--- config.mk ---
export PLATFORM = asap7
export DESIGN_NAME = alu_seq
export DESIGN_NICKNAME = d
export VERILOG_FILES = /design/src/rtl/alu_seq.sv
export SDC_FILE = /design/constraint.sdc
export NUM_CORES = 1
export LEC_CHECK = 0
export ABC_AREA = 1
export ABC_CLOCK_PERIOD_IN_PS = 470
export BUFFER_PORTS_ARGS = -buffer_cell BUFx4_ASAP7_75t_R
export CORE_MARGIN = 1.2
export CORE_UTILIZATION = 35
export CORNER = BC
export DETAILED_ROUTE_END_ITERATION = 16
export SETUP_SLACK_MARGIN = 10.0
export SYNTH_ARGS = -nofsm -noshare
export SYNTH_HDL_FRONTEND = slang
export SYNTH_SLANG_ARGS = --single-unit
--- constraint.sdc ---
# times in ps, capacitances in fF
create_clock -name phi1 -period 470 [get_ports phi1]
set_input_delay 0 -clock phi1 [delete_from_list [all_inputs] [get_ports phi1]]
set_output_delay 0 -clock phi1 [all_outputs]
set_load 10 [all_outputs]
--- src/rtl/alu_seq.sv ---
// alu_seq: multi-cycle, width-parametrised 6502-style ALU with an optional
// decimal-adjust stage and a start/done handshake.
// With BCD_EN=1, WIDTH must be a multiple of 4 (one BCD digit per nibble).
module alu_seq #(
   parameter int WIDTH     = 8,
   parameter int OPP_WIDTH = 4,
   parameter bit BCD_EN    = 1'b1
) (
   input  logic                 phi1,
   input  logic                 reset,
   input  logic                 start,
   input  logic [WIDTH-1:0]     a,
   input  logic [WIDTH-1:0]     b,
   input  logic [OPP_WIDTH-1:0] func,
   input  logic [7:0]           status_in,
   input  logic                 dec_mode,
   output logic                 busy,
   output logic                 done,
   output logic [WIDTH-1:0]     dout,
   output logic [7:0]           status_out,
   output logic                 wout,
   output logic                 wout_status,
   output logic                 err
);

   localparam logic [OPP_WIDTH-1:0] OP_SUM = OPP_WIDTH'(0);
   localparam logic [OPP_WIDTH-1:0] OP_SUB = OPP_WIDTH'(1);
   localparam logic [OPP_WIDTH-1:0] OP_AND = OPP_WIDTH'(2);
   localparam logic [OPP_WIDTH-1:0] OP_OR  = OPP_WIDTH'(3);
   localparam logic [OPP_WIDTH-1:0] OP_XOR = OPP_WIDTH'(4);
   localparam logic [OPP_WIDTH-1:0] OP_ASL = OPP_WIDTH'(5);
   localparam logic [OPP_WIDTH-1:0] OP_LSR = OPP_WIDTH'(6);
   localparam logic [OPP_WIDTH-1:0] OP_ROL = OPP_WIDTH'(7);
   localparam logic [OPP_WIDTH-1:0] OP_ROR = OPP_WIDTH'(8);
   localparam logic [OPP_WIDTH-1:0] OP_INC = OPP_WIDTH'(9);
   localparam logic [OPP_WIDTH-1:0] OP_DEC = OPP_WIDTH'(10);
   localparam logic [OPP_WIDTH-1:0] OP_CMP = OPP_WIDTH'(11);

   typedef enum logic [1:0] {
      S_IDLE = 2'd0,
      S_EXEC = 2'd1,
      S_ADJ  = 2'd2,
      S_DONE = 2'd3
   } state_t;

   state_t                 state_r;
   logic [WIDTH-1:0]       a_r, b_r, dout_r;
   logic [OPP_WIDTH-1:0]   func_r;
   logic [7:0]             st_r, status_r;
   logic                   dec_r, busy_r, done_r, wout_r, wout_status_r, err_r;

   logic [WIDTH-1:0]       b_eff_s, res_s;
   logic [WIDTH:0]         sum_s, diff_s, bcd_s;
   logic [7:0]             flags_s;
   logic                   c_s, v_s, wr_s, wrs_s, err_s, adj_s;

   // Decimal add: nibble-serial ripple, returns {carry, result}.
   function automatic logic [WIDTH:0] bcd_add(input logic [WIDTH-1:0] x,
                                              input logic [WIDTH-1:0] y,
                                              input logic cin);
      logic [WIDTH-1:0] r;
      logic [4:0]       s;
      logic             c;
      r = '0;
      c = cin;
      for (int i = 0; i < WIDTH / 4; i++) begin
         s = {1'b0, x[4*i +: 4]} + {1'b0, y[4*i +: 4]} + {4'b0000, c};
         if (s > 5'd9) begin
            r[4*i +: 4] = s[3:0] + 4'd6;
            c = 1'b1;
         end else begin
            r[4*i +: 4] = s[3:0];
            c = 1'b0;
         end
      end
      return {c, r};
   endfunction

   // Decimal subtract: borrow enters as ~cin, carry leaves as ~borrow.
   function automatic logic [WIDTH:0] bcd_sub(input logic [WIDTH-1:0] x,
                                              input logic [WIDTH-1:0] y,
                                              input logic cin);
      logic [WIDTH-1:0] r;
      logic [5:0]       s;
      logic             w;
      r = '0;
      w = ~cin;
      for (int i = 0; i < WIDTH / 4; i++) begin
         s = {2'b00, x[4*i +: 4]} - {2'b00, y[4*i +: 4]} - {5'b00000, w};
         if (s[5]) begin
            r[4*i +: 4] = s[3:0] + 4'd10;
            w = 1'b1;
         end else begin
            r[4*i +: 4] = s[3:0];
            w = 1'b0;
         end
      end
      return {~w, r};
   endfunction

   // Binary result, flags and write strobes from the latched operands.
   always_comb begin
      b_eff_s = (func_r == OP_SUB) ? ~b_r : b_r;
      sum_s   = {1'b0, a_r} + {1'b0, b_eff_s} + {{WIDTH{1'b0}}, st_r[0]};
      diff_s  = {1'b0, a_r} + {1'b0, ~b_r} + (WIDTH+1)'(1);
      res_s   = '0;
      c_s     = st_r[0];
      v_s     = st_r[6];
      wr_s    = 1'b1;
      wrs_s   = 1'b1;
      err_s   = 1'b0;
      case (func_r)
         OP_SUM, OP_SUB: begin
            res_s = sum_s[WIDTH-1:0];
            c_s   = sum_s[WIDTH];
            v_s   = (a_r[WIDTH-1] == b_eff_s[WIDTH-1]) && (sum_s[WIDTH-1] != a_r[WIDTH-1]);
         end
         OP_AND: res_s = a_r & b_r;
         OP_OR:  res_s = a_r | b_r;
         OP_XOR: res_s = a_r ^ b_r;
         OP_ASL: begin res_s = {a_r[WIDTH-2:0], 1'b0};     c_s = a_r[WIDTH-1]; end
         OP_LSR: begin res_s = {1'b0, a_r[WIDTH-1:1]};     c_s = a_r[0];       end
         OP_ROL: begin res_s = {a_r[WIDTH-2:0], st_r[0]};  c_s = a_r[WIDTH-1]; end
         OP_ROR: begin res_s = {st_r[0], a_r[WIDTH-1:1]};  c_s = a_r[0];       end
         OP_INC: res_s = a_r + WIDTH'(1);
         OP_DEC: res_s = a_r - WIDTH'(1);
         OP_CMP: begin
            res_s = diff_s[WIDTH-1:0];
            c_s   = diff_s[WIDTH];
            wr_s  = 1'b0;
         end
         default: begin
            err_s = 1'b1;
            wr_s  = 1'b0;
            wrs_s = 1'b0;
         end
      endcase
      flags_s    = st_r;
      flags_s[0] = c_s;
      flags_s[1] = (res_s == '0);
      flags_s[6] = v_s;
      flags_s[7] = res_s[WIDTH-1];
      bcd_s      = (func_r == OP_SUB) ? bcd_sub(a_r, b_r, st_r[0]) : bcd_add(a_r, b_r, st_r[0]);
      adj_s      = BCD_EN && dec_r && ((func_r == OP_SUM) || (func_r == OP_SUB));
   end

   // Sequencer: operand capture, result/flag registers and handshake pulses.
   always_ff @(posedge phi1) begin
      if (reset) begin
         state_r       <= S_IDLE;
         a_r           <= '0;
         b_r           <= '0;
         func_r        <= '0;
         st_r          <= 8'h00;
         dec_r         <= 1'b0;
         dout_r        <= '0;
         status_r      <= 8'h00;
         busy_r        <= 1'b0;
         done_r        <= 1'b0;
         wout_r        <= 1'b0;
         wout_status_r <= 1'b0;
         err_r         <= 1'b0;
      end else begin
         done_r        <= 1'b0;
         wout_r        <= 1'b0;
         wout_status_r <= 1'b0;
         err_r         <= 1'b0;
         case (state_r)
            S_IDLE, S_DONE: begin
               if (start) begin
                  a_r     <= a;
                  b_r     <= b;
                  func_r  <= func;
                  st_r    <= status_in;
                  dec_r   <= dec_mode;
                  busy_r  <= 1'b1;
                  state_r <= S_EXEC;
               end else begin
                  busy_r  <= 1'b0;
                  state_r <= S_IDLE;
               end
            end
            S_EXEC: begin
               if (adj_s) begin
                  state_r <= S_ADJ;
               end else begin
                  if (wr_s) dout_r <= res_s;
                  if (wrs_s) status_r <= flags_s;
                  done_r        <= 1'b1;
                  wout_r        <= wr_s;
                  wout_status_r <= wrs_s;
                  err_r         <= err_s;
                  busy_r        <= 1'b0;
                  state_r       <= S_DONE;
               end
            end
            S_ADJ: begin
               // N, Z and V keep the binary-path values; only C is decimal.
               dout_r        <= bcd_s[WIDTH-1:0];
               status_r      <= {flags_s[7:1], bcd_s[WIDTH]};
               done_r        <= 1'b1;
               wout_r        <= 1'b1;
               wout_status_r <= 1'b1;
               busy_r        <= 1'b0;
               state_r       <= S_DONE;
            end
            default: begin
               busy_r  <= 1'b0;
               state_r <= S_IDLE;
            end
         endcase
      end
   end

   assign busy        = busy_r;
   assign done        = done_r;
   assign dout        = dout_r;
   assign status_out  = status_r;
   assign wout        = wout_r;
   assign wout_status = wout_status_r;
   assign err         = err_r;

endmodule

==> results.cfg, run 1 <==
[critical_path]
path_cells = XOR2x1 > AO21x1 > MAJx2 > MAJx2 > FAx1 > INVx1 > NAND2x1 > NAND2x2 > FAx1 > FAx1 > XOR2x2 > NOR2x1 > INVx2 > AOI21x1 > AO21x1 > AO21x1 > NAND2x1 > OAI21x1 > AOI21x1
crit_type = flip-flop to flip-flop
slowest_stage = DFFHQNx1
worst-path-max-fanout = 5
required_ps = 504
crit_buf_inv = 2
slowest_delay_ps = 54
critical_path.top_delay_family = adder cells
end_kind = flip-flop
start_kind = flip-flop
arrival_ps = 482

[global_route]
grt_pass1_vias = 4559
grtUsageTotal_pct = 6.613
grt_max_degree = 57
grt_pass1_wl_um = 2238
grt_remaining_overflow = 0

[clocking]
cts_tree = done
numClockSinks = 50
cts_made_buffers = 5
post-cts-setup-buffers = 0
insertion_delay_ps = 47
h-tree-depth = 2
root_buffer = BUFx4
cts.clk_slew.worst_paths_ps = 25
cts_buffer_depth = 2

[floorplan]
dieArea_sq_um = 260.6
start_util_pct = 35.84
die_w_um = 16.14
rows = 50
io_pins = 53
die_y_um = 16.14
coreArea_sq_um = 184.4

[sta]
finalCritPeriodShare_pct = 95.28
final_max_slew_viol_count = 0
tightest_slew_ps = 188.2
min_period_ps = 447.8
fmax_mhz = 2233
rsz0062_at_grt = false
fin_skew_ps = 4.324
tns_ps = 0
finalWorstSetupSlack_ps = 22.20
setup_viol = 0
maxSlewHeadroom_pct = 41.19
hold_violations = 0

[synth]
yosys.area.top_type = DFFHQNx1
avgSynthCellArea_sq_um = 0.1158
async_reset_ff_share_pct = 0
ys.warnings.count = 1
synthCells = 571
synth_area_sq_um = 66.11
synthFlopType = DFFHQNx1
synth.top_cell.area_share_pct = 22.06
synth_seq_cells = 50
ys_types = 41
syn-num-nets = 622
ys_seq_area_share_pct = 22.06
ys_top_cells_by_area = DFFHQNx1 22%, NAND2x1 9.4%, INVx1 6.7%

[finish]
num_antenna_cells = 0
final_area_sq_um = 76.02
fillers = 981
drive_above_1_share_pct = 35.30
nNetsFinal = 693
area_growth_pct = 15.00

[detailed_routing]
wire_per_inst_um = 1.873
routed.top_layer = M5
drt-total-wl_um = 1392
vias_per_cell = 6.417
wl_m2_um = 574
vias = 4768
ant_nets = 0
drc = 0
drt_iter0_drc = 84
dr_wl_m4_um = 108
dr_wl_m3_um = 672
firstDrtPassIters = 4

[power]
p_leak_uw = 0.05010
vdd_ir_drop_max_uv = 4673
power_density_nw_per_um2 = 22470

[place]
place_congestion = 0.6145
dp_hpwl_um = 1130
io_buffers = 50
post-place-ws_ps = 25.35
place_area_sq_um = 72.64

[status]
status = finished clean

[min_path]
worstHoldPathType = input port to flip-flop

[run]
cap_violations = 0
## worst paths after layout
kind	slack (ps)	depth (start not counted)	end	start
setup / recovery	22	19	dout[6]	b_r[0]
hold / removal	0.5	5	a_r[7]	a[7]
setup reg to reg	22	19	dout[6]	b_r[0]
hold reg to reg	43	1	dout[4]	dout[4]
## power breakdown
group	total [uW]	switching, uW	internal [uW]	leakage [uW]
Sequential	316	57.8	258	0.00813
Combinational	1270	736	535	0.0410
Clock	121	59.5	61.2	0.00102
Total	1710	854	854	0.0501
## registers in the layout, summed over array words and instances (netlist names)
name and cells:
func_r 4, err 1, wout_status 1, wout 1
dec_r 1, st_r 6, a_r 8, state_r 2
done 1, busy 1, status_out 8, b_r 8
dout 8
## layout make-up
class	count	area, sq um	share of cell area, %
sequential	50	14.59	19.20
timing repair buffer	88	7.990	10.51
clock inverter	1	0.1166	0.1534
clock buffer	7	1.064	1.400
inverter	116	5.351	7.039
multi-input combinational	381	43.99	57.86
tap	100	2.916	3.836
## kinds of logic after synthesis
family	synth area share (%)
adders and majority gates	7.058
buffers and inverters	11.40
DFF	22.06
AOI/OAI and AO/OA	26.93
and+or+nand+nor	23.84
xor gates and xnor gates	8.712
## repair_timing
item,in CTS,in global routing
hold endpoints to repair,41,0
hold buffers,30,0
endpoints found under the setup margin,0,1
resized for setup,0,1
## per-stage QoR
step	cells	hold slack, ps	total power (uW)	util (%)
2_1_floorplan	571	-2.192	1443	-
3_3_place_gp	705	22.14	1580	39.38
3_5_place_dp	705	22.54	1592	39.38
4_1_cts	743	0.3590	1713	41.21
5_1_grt	743	0.1501	1774	41.22
6_report	743	0.5096	1708	41.22
## synthesized netlist by cell type, types with 2 or more instances
cell type / instances
OAI21x1: 14
DFFHQNx1: 50
INVx2: 11
AO32x1: 3
NOR2x1: 34
INVx4: 2
AND3x1: 19
AOI221x1: 6
BUFx6f: 4
INVx1: 102
BUFx2: 12
AND2x4: 2
OA21x2: 32
XOR2x1: 8
XNOR2x2: 5
MAJx2: 6
BUFx3: 7
NAND2x1: 71
AOI21x1: 21
AND2x2: 13
AOI22x1: 6
NAND2x2: 4
XNOR2x1: 2
AO21x1: 42
OA211x2: 27
FAx1: 19
AOI211x1: 3
NAND3x1: 8
NOR3x1: 4
XOR2x2: 20
NOR2x2: 4
## cells in the final DEF (no fill, tap or decap), types with 5 or more instances in the layout
cell / synthesis / routed
AND2x2: 13 / 13
XOR2x2: 20 / 20
AOI22x1: 6 / 6
AOI221x1: 6 / 6
FAx1: 19 / 19
NAND2x1: 71 / 71
OAI21x1: 14 / 14
MAJx2: 6 / 6
OA21x2: 32 / 32
BUFx4: 0 / 55
AND3x1: 19 / 19
XNOR2x2: 5 / 5
DFFHQNx1: 50 / 49
INVx2: 11 / 11
BUFx2: 12 / 30
INVx1: 102 / 102
OA211x2: 27 / 27
NAND3x1: 8 / 8
AOI21x1: 21 / 21
AO21x1: 42 / 42
NOR2x1: 34 / 34
BUFx3: 7 / 8
XOR2x1: 8 / 8
## per-layer routing
metal  up-vias  global-route usage [%]
M1        1920                       -
M2        2568                   15.77
M3         247                   13.08
M4          33                   1.584
M5           0                   1.601
M6           0                       0
M7           -                       0
## worst register-to-register path, delay by kind of cell (launching register included)
kind	cells	stage delay [ps]
AO/OA/AOI/OAI	6	90
XOR/XNOR	2	65
adder cells (fa/ha/maj)	5	151
buffers and inverters	2	26
flip-flops	1	54
AND/OR/NAND/NOR	4	50
No activity file was read; power rests on OpenSTA's default activity.
==> run 2, diff against run 1 <==
Settings changed: ABC_AREA 1 to not set.
==> run 2 against run 1 <==
Against the previous run:
- area after synthesis rose by 1.4%
- setup slack better by 4.2 ps
- via count rose by 11%
- register-to-register slack better by 4 ps
- sequential power grew 2%
==> results.cfg, run 2 <==
[place]
io_buffers = 50
place_congestion = 0.5818
dp_hpwl_um = 1203
place_area_sq_um = 73.03

[sta]
tightest_slew_ps = 204.7
final_max_slew_viol_count = 0
min_period_ps = 443.6
setup_viol = 0
maxSlewHeadroom_pct = 36.04
fmax_mhz = 2254
finalCritPeriodShare_pct = 94.39
rsz0062_at_grt = false
tns_ps = 0
hold_violations = 0
timing.hold.ws_ps = 4.142
fin_skew_ps = 4.406

[synth]
synth_commonest_cells = 69 x INVx1, 50 x DFFHQNx1, 49 x OA211x2
ys_top_cells_by_area = DFFHQNx1 22%, OA211x2 8.5%, XNOR2x2 6.2%
yosys.area.top_type = DFFHQNx1
synth_area_sq_um = 67.02
yosys.cell_count.top_type = INVx1
synthFlopType = DFFHQNx1
synth_seq_cells = 50
avgSynthCellArea_sq_um = 0.1212
ys.warnings.count = 1
async_reset_ff_share_pct = 0
ys_types = 45
ys_seq_area_share_pct = 21.75
synth.top_cell.area_share_pct = 21.75
syn-num-nets = 604
synthCells = 553

[finish]
multiInputGateArea_sq_um = 45.52
layout_commonest_cell = INVx1
area_growth_pct = 16.29
utilization_pct = 41.93
nNetsFinal = 685
layout_common_cells = 69 x INVx1, 55 x BUFx4, 50 x DFFHQNx1, 49 x OA211x2, 45 x BUFx2
fillers = 939
num_antenna_cells = 0
drive_above_1_share_pct = 49.13
ff_latch_area_sq_um = 14.58
final_area_sq_um = 77.94

[critical_path]
arrival_ps = 482
endpoint = status_out[1]
crit_path_start = func_r[1]
reg2reg_from = func_r[1]
crit_type = flip-flop to flip-flop
path_cells = AND3x1 > AND2x4 > XNOR2x2 > FAx1 > AND2x2 > MAJx2 > OR2x2 > MAJx2 > MAJx2 > FAx1 > INVx1 > FAx1 > INVx1 > OA222x2 > OA21x2 > OA211x2 > AND5x1 > AO32x1
ff2ff_path_depth = 18
start_kind = flip-flop
slowest_delay_ps = 53
rrSetupSlack_ps = 26
slowest_stage = FAx1
end_kind = flip-flop
worst-path-max-fanout = 4
r2r_end = status_out[1]
required_ps = 509

[clocking]
insertion_delay_ps = 47
root_buffer = BUFx4
h-tree-depth = 2
cts_buffer_depth = 2
numClockSinks = 50
cts.clk_slew.worst_paths_ps = 25
cts_tree = done
cts_made_buffers = 5

[floorplan]
rows = 50
dieArea_sq_um = 263.7
start_util_pct = 36.05
io_pins = 53
die_w_um = 16.24
coreArea_sq_um = 185.9
die_y_um = 16.24

[status]
status = finished clean

[global_route]
grt_max_degree = 42
grt_remaining_overflow = 0
grt_pass1_wl_um = 2445
grt_pass1_vias = 4795
grtUsageTotal_pct = 7.203

[detailed_routing]
drt_iter0_drc = 162
drc = 0
vias = 5289
firstDrtPassIters = 4
wire_per_inst_um = 2.118
drt-total-wl_um = 1557
ant_nets = 0
vias_per_cell = 7.196

[power]
combinationalPowerShare_pct = 74.9
swShare_pct = 45.36
switchingPower_uw = 799.4
p_seq_share_pct = 18.3
vdd_ir_drop_max_uv = 4563
p_int_uw = 963.1
p_leak_uw = 0.05253
total_power_uw = 1763
power_frac_clock_pct = 6.8
power_density_nw_per_um2 = 22610

[run]
cap_violations = 0

[min_path]
worstHoldPathType = input port to flip-flop
[run 2: cell count changes in the layout (fill, tap and decap cells not counted), moves of 12 or more]
cell	before	now
OA21x2	32	19
XNOR2x2	5	26
BUFx2	30	45
OR3x1	1	18
BUFx3	8	22
MAJx2	6	20
INVx1	102	69
NAND2x1	71	29
OR4x1	0	12
OR2x2	1	28
NOR2x1	34	16
OA211x2	27	49
[run 2: final cells by class]
| type | instances | area share (%) |
|---|---|---|
| clock inverters | 2 | 0.5425 |
| clock buffers | 6 | 1.216 |
| inverters | 72 | 4.171 |
| well taps | 100 | 3.741 |
| multi-input cells | 388 | 58.40 |
| flip-flops and latches | 50 | 18.71 |
| repair buffers | 117 | 13.22 |
[run 2: what timing repair did]
action	in CTS	in global routing
gates resized for setup	0	0
endpoints found under the setup margin	0	3
setup buffers	0	3
hold endpoints to repair	37	0
hold buffers	45	0
[run 2: through the flow]
stage,std cells,setup WS [ps]
after floorplan,553,-8.560
after global placement,679,21.21
after detailed placement,679,13.19
after CTS,732,15.09
after global routing,735,12.13
final,735,26.39
[run 2: worst max-delay path: cells and delay by family (launching register included)]
family	cells	cell delay, ps
AOI/OAI and AO/OA	4	80
buffers and inverters	2	26
xor gates and xnor gates	1	22
DFF	1	42
and+or+nand+nor	5	111
adders and majority gates	6	151
[run 2: worst min path at each step]
stage                     startpoint         end  slack [ps]  cells after the start
final                        func[3]   func_r[3]           4                      4
after global routing            a[1]      a_r[1]           2                      4
after CTS                       b[2]      b_r[2]           3                      4
after detailed placement       reset  state_r[1]          21                      2
after global placement         reset  state_r[1]          21                      2
after floorplan                 b[1]      b_r[1]          11                      1
[run 2: cells by family (layout without fill, tap and decap cells)]
kind of cell,Yosys count,after routing,share of synthesized area [%]
and+or+nand+nor,155,155,21.51
buffers and inverters,115,197,10.33
xor gates and xnor gates,37,37,8.875
adders and majority gates,39,39,9.702
DFF,50,50,21.75
AOI/OAI and AO/OA,157,157,27.82
[run 2: layer usage]
metal	GRT usage (%)	routed length [um]
M5	1.594	30
M2	17.66	632
M7	0	0
M6	0	0
M3	13.81	743
M4	1.876	150
[run 2: power groups by stage]
stage	logic (uW)	clock network (uW)	registers, uW
floorplan	1160	0	308
global placement	1280	0	330
detailed placement	1290	0	330
CTS	1310	123	323
global route	1370	128	327
finish	1320	121	322
